==> src/rtl/sigreplay.sv <==
// sigreplay: 2-entry input FIFO feeding a replay engine that emits each IQ
// sample TRATE times with a time address and correlation-block markers.
module sigreplay #(
    parameter int WIDTH = 32,
    parameter int TRATE = 30,
    parameter int TBITS = 5,
    parameter int COUNT = 256,
    parameter int CBITS = 8
) (
    input  logic             clock,
    input  logic             reset_n,
    input  logic             s_valid_i,
    output logic             s_ready_o,
    input  logic [WIDTH-1:0] s_idata_i,
    input  logic [WIDTH-1:0] s_qdata_i,
    output logic             valid_o,
    output logic             first_o,
    output logic             last_o,
    output logic [TBITS-1:0] taddr_o,
    output logic [WIDTH-1:0] idata_o,
    output logic [WIDTH-1:0] qdata_o
);

    typedef enum logic {IDLE, REPLAY} state_t;

    localparam logic [TBITS-1:0] TLAST = TBITS'(TRATE - 1);
    localparam logic [CBITS-1:0] CLAST = CBITS'(COUNT - 1);

    state_t           state_q, state_d;
    logic [1:0]       level_q, level_d;
    logic             wrPtr_q, wrPtr_d;
    logic             rdPtr_q, rdPtr_d;
    logic [WIDTH-1:0] memI_q [2];
    logic [WIDTH-1:0] memQ_q [2];
    logic [TBITS-1:0] taddr_q, taddr_d;
    logic [CBITS-1:0] scount_q, scount_d;
    logic [WIDTH-1:0] idata_q, idata_d;
    logic [WIDTH-1:0] qdata_q, qdata_d;
    logic             first_q, first_d;
    logic             last_q, last_d;
    logic             push;
    logic             pop;

    assign s_ready_o = (level_q != 2'd2) & reset_n;
    assign push      = s_valid_i & s_ready_o;

    assign valid_o = (state_q == REPLAY);
    assign first_o = first_q;
    assign last_o  = last_q;
    assign taddr_o = taddr_q;
    assign idata_o = idata_q;
    assign qdata_o = qdata_q;

    // Engine decides on the registered level only, so a word pushed on the
    // same edge as the final-replay decision is picked up one cycle later.
    always_comb begin
        state_d  = state_q;
        taddr_d  = taddr_q;
        scount_d = scount_q;
        idata_d  = idata_q;
        qdata_d  = qdata_q;
        pop      = 1'b0;
        unique case (state_q)
            IDLE: begin
                if (level_q != 2'd0) begin
                    pop     = 1'b1;
                    state_d = REPLAY;
                end
            end
            REPLAY: begin
                if (taddr_q != TLAST) begin
                    taddr_d = taddr_q + TBITS'(1);
                end else begin
                    scount_d = (scount_q == CLAST) ? '0 : scount_q + CBITS'(1);
                    if (level_q != 2'd0) begin
                        pop = 1'b1;
                    end else begin
                        state_d = IDLE;
                    end
                end
            end
        endcase
        if (pop) begin
            taddr_d = '0;
            idata_d = memI_q[rdPtr_q];
            qdata_d = memQ_q[rdPtr_q];
        end
        first_d = (state_d == REPLAY) & (taddr_d == '0) & (scount_d == '0);
        last_d  = (state_d == REPLAY) & (taddr_d == TLAST) & (scount_d == CLAST);

        wrPtr_d = push ? ~wrPtr_q : wrPtr_q;
        rdPtr_d = pop ? ~rdPtr_q : rdPtr_q;
        level_d = level_q;
        if (push && !pop) begin
            level_d = level_q + 2'd1;
        end else if (pop && !push) begin
            level_d = level_q - 2'd1;
        end
    end

    always_ff @(posedge clock) begin
        if (!reset_n) begin
            state_q   <= IDLE;
            level_q   <= 2'd0;
            wrPtr_q   <= 1'b0;
            rdPtr_q   <= 1'b0;
            memI_q[0] <= '0;
            memI_q[1] <= '0;
            memQ_q[0] <= '0;
            memQ_q[1] <= '0;
            taddr_q   <= '0;
            scount_q  <= '0;
            idata_q   <= '0;
            qdata_q   <= '0;
            first_q   <= 1'b0;
            last_q    <= 1'b0;
        end else begin
            state_q  <= state_d;
            level_q  <= level_d;
            wrPtr_q  <= wrPtr_d;
            rdPtr_q  <= rdPtr_d;
            taddr_q  <= taddr_d;
            scount_q <= scount_d;
            idata_q  <= idata_d;
            qdata_q  <= qdata_d;
            first_q  <= first_d;
            last_q   <= last_d;
            if (push) begin
                memI_q[wrPtr_q] <= s_idata_i;
                memQ_q[wrPtr_q] <= s_qdata_i;
            end
        end
    end

endmodule

==> config.mk <==
export PLATFORM = ihp-sg13g2
export DESIGN_NAME = sigreplay
export DESIGN_NICKNAME = d
export VERILOG_FILES = /design/src/rtl/sigreplay.sv
export SDC_FILE = /design/constraint.sdc
export NUM_CORES = 1
export LEC_CHECK = 0
export BUFFER_PORTS_ARGS = -buffer_cell sg13g2_buf_4
export CAP_MARGIN = 20
export CORE_MARGIN = 24
export CORE_UTILIZATION = 48
export DETAILED_ROUTE_END_ITERATION = 10
export PLACE_DENSITY = 0.76
export SLEW_MARGIN = 20
export SYNTH_ARGS = -nofsm -noshare
export SYNTH_HDL_FRONTEND = slang
export SYNTH_SLANG_ARGS = --single-unit
==> constraint.sdc <==
create_clock -name clock -period 1.61 [get_ports clock]
set_clock_uncertainty 0.05 [all_clocks]
set_input_delay 0.4025 -clock clock [delete_from_list [all_inputs] [get_ports clock]]
set_output_delay 0.4025 -clock clock [all_outputs]
set_load 0.03 [all_outputs]
==> reports/results.ini, run 1 <==
[critical_path]
cp.required_ns = 1.73
crit_top_cell = buf_2
startpoint_type = flop
cp_top_family = buffers and inverters
crit_slowest_cell = dfrbpq_1
crit_chain = nand2_2 > o21ai_1 > buf_2 > buf_2 > buf_1 > a21oi_1 > nor3_2
critical_path_arrival_ns = 1.57
critical_path.max_fanout = 8
critical_path_class = reg2reg
cp_num_buf_inv = 3
max_stage_delay_ns = 0.28
end_kind = flop

[floorplan]
initial_utilization = 0.4888
die_area_sq_um = 61470
nWellTaps = 0
num_io_pins = 140
die_width_um = 247.9
dieHeight_um = 247.9
core_sq_um = 39250
placementRows = 52

[sta]
setup_violations = 0
period_minus_slack_ns = 1.443
fmax_ghz = 0.6928
drv_fanout = 0
slew_viol_final = 0
final_hold_viol_count = 0
finalCritPeriodShare = 0.8966
tightest_slew_ns = 0.2632
setup_ws_ns = 0.1665
rsz0062_at_grt = no
tns_ns = 0
relSlewSlack = 0.8951

[logic_synthesis]
avgSynthCellArea_sq_um = 16.90
syn-cell-area_sq_um = 19190
yosys_warnings = 1
synth_top_cells_by_count = 262 x nand2_1, 212 x dfrbpq_1, 137 x o21ai_1
synthTopCellsByArea = dfrbpq_1 54%, nand2_1 9.9%, o21ai_1 6.5%
ys_seq_area_frac = 0.5413
yosysTopAreaCell = dfrbpq_1
synthDistinctLibCells = 36
synth_cells = 1135
synth-main-ff-cell = dfrbpq_1
synth_top_area_frac = 0.5413
synth.most_common_cell = nand2_1
ys_seq_elements = 212

[cells_and_area]
nets = 1650
area_growth_pct = 27.38
multiInputGateArea_sq_um = 7644
final_util = 0.6226
fillCellCount = 2028
fin_area_sq_um = 24440
seq_area_sq_um = 10390
drive_gt1_frac = 0.1706
insertedDiodeCount = 0

[clock_tree]
clock_sinks = 212
tritoncts = built
cts_hold_buf = 0
clk_latency_ns = 0.30
postCtsSetupBuffers = 0
cts_resized = 0
clk_path_buf_depth = 3
clk_pin_slew_ns = 0.03
cts-htree-levels = 2
numCtsBuffers = 32
cts_root_buf = buf_8

[pwr]
powerDensity_nw_per_um2 = 550.7
comb_power_share = 0.109
p_leak_uw = 1.069
p_total_uw = 13460
internal-power_uw = 10950
switching_share = 0.1866
seq_power_share = 0.575
power_frac_clock = 0.316
power.switching_uw = 2511
vdd_ir_drop_max_mv = 25.73

[route]
ant_nets = 0
routed_wl_mm = 37.56
drtIter0Drc = 531
drc = 0
routed_via_density = 5.431
num_vias = 8597
wl_per_cell_um = 23.73
dr.pass1.iters = 5

[global_routing]
grt_pass1_vias = 8868
grt-ovfl-total = 0
grt_pass1_wl_mm = 58.46
grt_usage = 0.07942
grt_antenna_before_repair = 0
grt_start_max_net_pins = 9

[placed_design]
hpwl_mm = 29.80
dp_slack_ns = 0.1007
gp_congestion = 0.5087
placed_area_sq_um = 23040
numPortBuffers = 139

[flow_run]
drv_cap = 0

[run_status]
status = finished, final reports clean

[min_path]
hp-class = in2reg

[routing by layer]
metal	wire, um	GRT usage
Metal2	20850	0.2027
Metal3	15880	0.1231
Metal4	814	0.0001406
Metal5	5	0
[state kept, by name, indices dropped and copies added, names as in the netlist, 2 cells and up]
name      cells
memI_q       64
scount_q      8
memQ_q       64
idata_o      32
taddr_o       5
level_q       2
qdata_o      32
[stage by stage]
step,hold slack [ns],cells
3_5_place_dp,0.2344,1549
5_1_grt,0.1843,1583
4_1_cts,0.1863,1583
2_1_floorplan,0.2209,1346
3_3_place_gp,0.2300,1549
6_report,0.2111,1583
[cells by family (layout without fill, tap and decap cells)]
family                 after synthesis  count (layout)  share of synthesized area
multiplexers                         2               2                   0.001891
flip-flops                         212             212                     0.5413
AO/OA/AOI/OAI                      277             277                     0.1319
buffers and inverters              117             354                    0.05986
XOR/XNOR                            10              10                   0.007566
AND/OR/NAND/NOR                    516             516                     0.2570
other                                1             212                  0.0003783
[worst reg2reg max path: stages, from the launching register on]
cell      delay, ns
dfrbpq_1       0.28
nand2_2        0.13
o21ai_1        0.15
buf_2          0.18
buf_2          0.15
buf_1          0.16
a21oi_1        0.12
nor3_2         0.09
[placed cells by master (no fill, tap or decap), types with 3 or more instances in the layout]
cell type  count
and2_1        68
and3_1        65
tiehi        212
nor3_1        14
a21oi_1      135
dfrbpq_1     212
a21o_1         3
nand3_1        9
o21ai_1      137
buf_4        140
nor2_1        10
nor3_2        58
nand3b_1       3
or3_1          3
inv_1          8
or2_1          4
buf_2         27
buf_1        138
nand2_1      262
nor4_1         6
xnor2_1        9
buf_8         11
buf_16        28
[layout make-up]
| cell class | count | share of cell area |
|---|---|---|
| Clock buffer | 33 | 0.05680 |
| Timing Repair Buffer | 311 | 0.1400 |
| Clock inverter | 1 | 0.0004455 |
| Tie cell | 212 | 0.06296 |
| Sequential cell | 212 | 0.4250 |
| Inverter | 9 | 0.002079 |
| Multi-Input combinational cell | 805 | 0.3128 |
[worst paths after layout]
check | start | end | slack, ns | cells after the start
min reg2reg | memQ_q[1][27] | memQ_q[1][27] | 0.24 | 2
max reg2reg | taddr_o[2] | idata_o[20] | 0.17 | 7
min | s_qdata_i[22] | memQ_q[1][22] | 0.21 | 3
max | taddr_o[2] | idata_o[20] | 0.17 | 7
[power groups by stage]
stage          sequential (uW)  combinational (uW)  clock, uW
4_1_cts                   7740                1480       4300
3_3_place_gp              7790                1440          0
5_1_grt                   7760                1620       4480
2_1_floorplan             7900                 770          0
6_report                  7730                1470       4250
3_5_place_dp              7790                1470          0
No activity file was read; power rests on OpenSTA's default activity.
==> inputs of run 2 (changes only) <==
==> constraint.sdc (replaced) <==
create_clock -name clock -period 1.61 [get_ports clock]
set_clock_uncertainty 0.05 [all_clocks]
set_input_delay 0.2415 -clock clock [delete_from_list [all_inputs] [get_ports clock]]
set_output_delay 0.2415 -clock clock [all_outputs]
set_load 0.03 [all_outputs]
==> run 2 against run 1 <==
Compared with the run above: fmax grew 0.96%; routed wire length grew 0.64%; power up 0.27%; first-iteration DRC count fell by 8.5%; core utilization is 0.18 points higher; final cell count increased by 0.13%; worst setup slack improved by 0.014 ns; clock-buffer cell count is the same; global-route usage about the same; sequential cell count unchanged; critical endpoint is now idata_o[5].
==> reports/results.ini, run 2 (synthesized netlist as in run 1, its figures left out) <==
[floorplan]
placementRows = 52  ; unchanged
num_io_pins = 140  ; unchanged
core_sq_um = 39250  ; unchanged
die_area_sq_um = 61470  ; unchanged
nWellTaps = 0  ; unchanged
die_width_um = 247.9  ; unchanged
dieHeight_um = 247.9  ; unchanged
initial_utilization = 0.4888  ; unchanged

[cells_and_area]
instances_no_fill = 1585  ; +0.13%
drive_gt1_frac = 0.1685  ; -0.002108
top_regs = memI_q: 64 flops, memQ_q: 64 flops
final_common_cell = nand2_1
final_cell_mix = 262 x nand2_1, 212 x dfrbpq_1, 212 x tiehi
fin_area_sq_um = 24510  ; +0.30%
insertedDiodeCount = 0  ; unchanged
nets = 1652  ; +0.12%
area_growth_pct = 27.76

[route]
drtIter0Drc = 486  ; -8.5%
dr.pass1.iters = 4  ; -1
ant_nets = 0  ; unchanged
wl_metal2_mm = 21.02  ; +0.77%
num_vias = 8608  ; +0.13%
route.metal3.wl_mm = 16.15  ; +1.6%
wl_per_cell_um = 23.85  ; +0.52%
metal4_length_um = 638  ; -22%
drc = 0  ; unchanged
routed_wl_mm = 37.80  ; +0.64%
routed_via_density = 5.431  ; about the same

[placed_design]
gp_congestion = 0.5152  ; +1.3%
hpwl_mm = 29.88  ; +0.28%
numPortBuffers = 139  ; unchanged
placed_area_sq_um = 23110  ; +0.31%
dp_cells = 1551  ; +0.13%

[pwr]
powerDensity_nw_per_um2 = 550.5  ; about the same
switching_share = 0.1877  ; +0.001094
p_leak_uw = 1.073  ; +0.33%
comb_power_share = 0.110  ; about the same
power_frac_clock = 0.316  ; about the same
power.switching_uw = 2533  ; +0.86%
internal-power_uw = 10960  ; +0.13%
p_total_uw = 13490  ; +0.27%
seq_power_share = 0.573  ; -0.002
vdd_ir_drop_max_mv = 21.11  ; -18%

[critical_path]
reg2reg_from = taddr_o[3]
crit_top_cell = buf_2
critical_path.max_fanout = 7  ; -1
rr_worst_depth = 7  ; unchanged
startpoint_type = flop
rrSetupSlack_ns = 0.18  ; about the same
crit_slowest_cell = dfrbpq_1
critical_path_class = reg2reg
max_stage_delay_ns = 0.26  ; -0.02 ns
crit_chain = nand3b_1 > o21ai_1 > buf_2 > buf_2 > buf_1 > a21oi_1 > nor3_2
critical_path_arrival_ns = 1.54  ; -0.03 ns
end_kind = flop
r2r_end = idata_o[5]
cp.required_ns = 1.72  ; about the same

[sta]
period_minus_slack_ns = 1.430  ; -0.01375 ns
finalCritPeriodShare = 0.8880  ; -0.008539
tns_ns = 0  ; unchanged
setup_violations = 0  ; unchanged
relSlewSlack = 0.8726  ; -0.02241
worst_hold_slack_ns = 0.04974  ; -0.1614 ns
rsz0062_at_grt = no
slew_viol_final = 0  ; unchanged
final_hold_viol_count = 0  ; unchanged
fmax_ghz = 0.6994  ; +0.96%
tightest_slew_ns = 0.3193  ; +0.05619 ns
drv_fanout = 0  ; unchanged

[min_path]
hp-class = in2reg
hp-start = s_qdata_i[18]
min_to = memQ_q[1][18]
min_delay_path_depth = 3  ; unchanged

[global_routing]
grt_usage = 0.07982  ; +0.0004040
grt-ovfl-total = 0  ; unchanged
grt_pass1_wl_mm = 58.80  ; +0.57%
grt_pass1_vias = 8938  ; +0.79%
grt_antenna_before_repair = 0  ; unchanged
grt_start_max_net_pins = 9  ; unchanged

[clock_tree]
clock_sinks = 212  ; unchanged
tritoncts = built
cts_root_buf = buf_8
cts_hold_buf = 0  ; unchanged
clk_latency_ns = 0.30  ; about the same
clk_pin_slew_ns = 0.03  ; about the same
numCtsBuffers = 32  ; unchanged
clk_path_buf_depth = 3  ; unchanged
cts-htree-levels = 2  ; unchanged

[run_status]
status = finished, final reports clean

[flow_run]
drv_cap = 0  ; unchanged

## run 2: cell types whose count changed in the layout (fill, tap and decap cells not counted)
cell and delta:
buf_8 +4, buf_2 -9, buf_1 +6, or2_1 -1, buf_4 +1, or2_2 +1
## run 2: stage by stage
step | utilization | setup WS, ns
after floorplan | - | 0.3327
after global placement | 0.5886 | 0.1256
after detailed placement | 0.5888 | 0.04633
after CTS | 0.6244 | 0.07225
after global routing | 0.6245 | 0.06113
final | 0.6245 | 0.1803
## run 2: critical path: cells and delay by family, from the launching register on
kind	cells	cell delay, ns
buffers and inverters	3	0.44
and+or+nand+nor	2	0.27
AOI/OAI and AO/OA	2	0.27
DFF	1	0.26
## run 2: repair_timing
item,in CTS,in global routing
setup buffers,0,0
gates resized for setup,0,1
endpoints found under the setup margin,0,4
## run 2: how the worst max path moves through the flow
| stage | start | to | slack [ns] | cells after the start |
|---|---|---|---|---|
| 3_5_place_dp | reset_n | memQ_q[1][21] | 0.05 | 7 |
| 2_1_floorplan | taddr_o[3] | idata_o[14] | 0.33 | 9 |
| 3_3_place_gp | reset_n | memQ_q[0][21] | 0.13 | 7 |
| 4_1_cts | level_q[0] | qdata_o[30] | 0.07 | 6 |
| 5_1_grt | level_q[0] | memI_q[1][5] | 0.06 | 6 |
| 6_report | taddr_o[3] | idata_o[5] | 0.18 | 7 |
## run 2: power by group through the flow
stage | sequential (uW) | combinational (uW) | clock (uW)
4_1_cts | 7740 | 1500 | 4300
3_3_place_gp | 7790 | 1460 | 0
2_1_floorplan | 7900 | 770 | 0
3_5_place_dp | 7800 | 1490 | 0
6_report | 7730 | 1490 | 4270
5_1_grt | 7760 | 1640 | 4490
## run 2: final cells by class
class	instances	area [sq um]
Sequential cell	212	10390
Inverter	9	50.80
Multi-Input combinational cell	805	7646
Clock buffer	33	1388
Timing Repair Buffer	313	3491
Tie cell	212	1539
Fill cell	2004	14740
Clock inverter	1	10.89
## run 2: routing by layer
layer,vias up,share of wire,track usage
Metal5,-,0,0
Metal2,3811,0.56,0.2040
Metal1,4692,-,-
Metal3,105,0.43,0.1237
Metal4,0,0.017,0
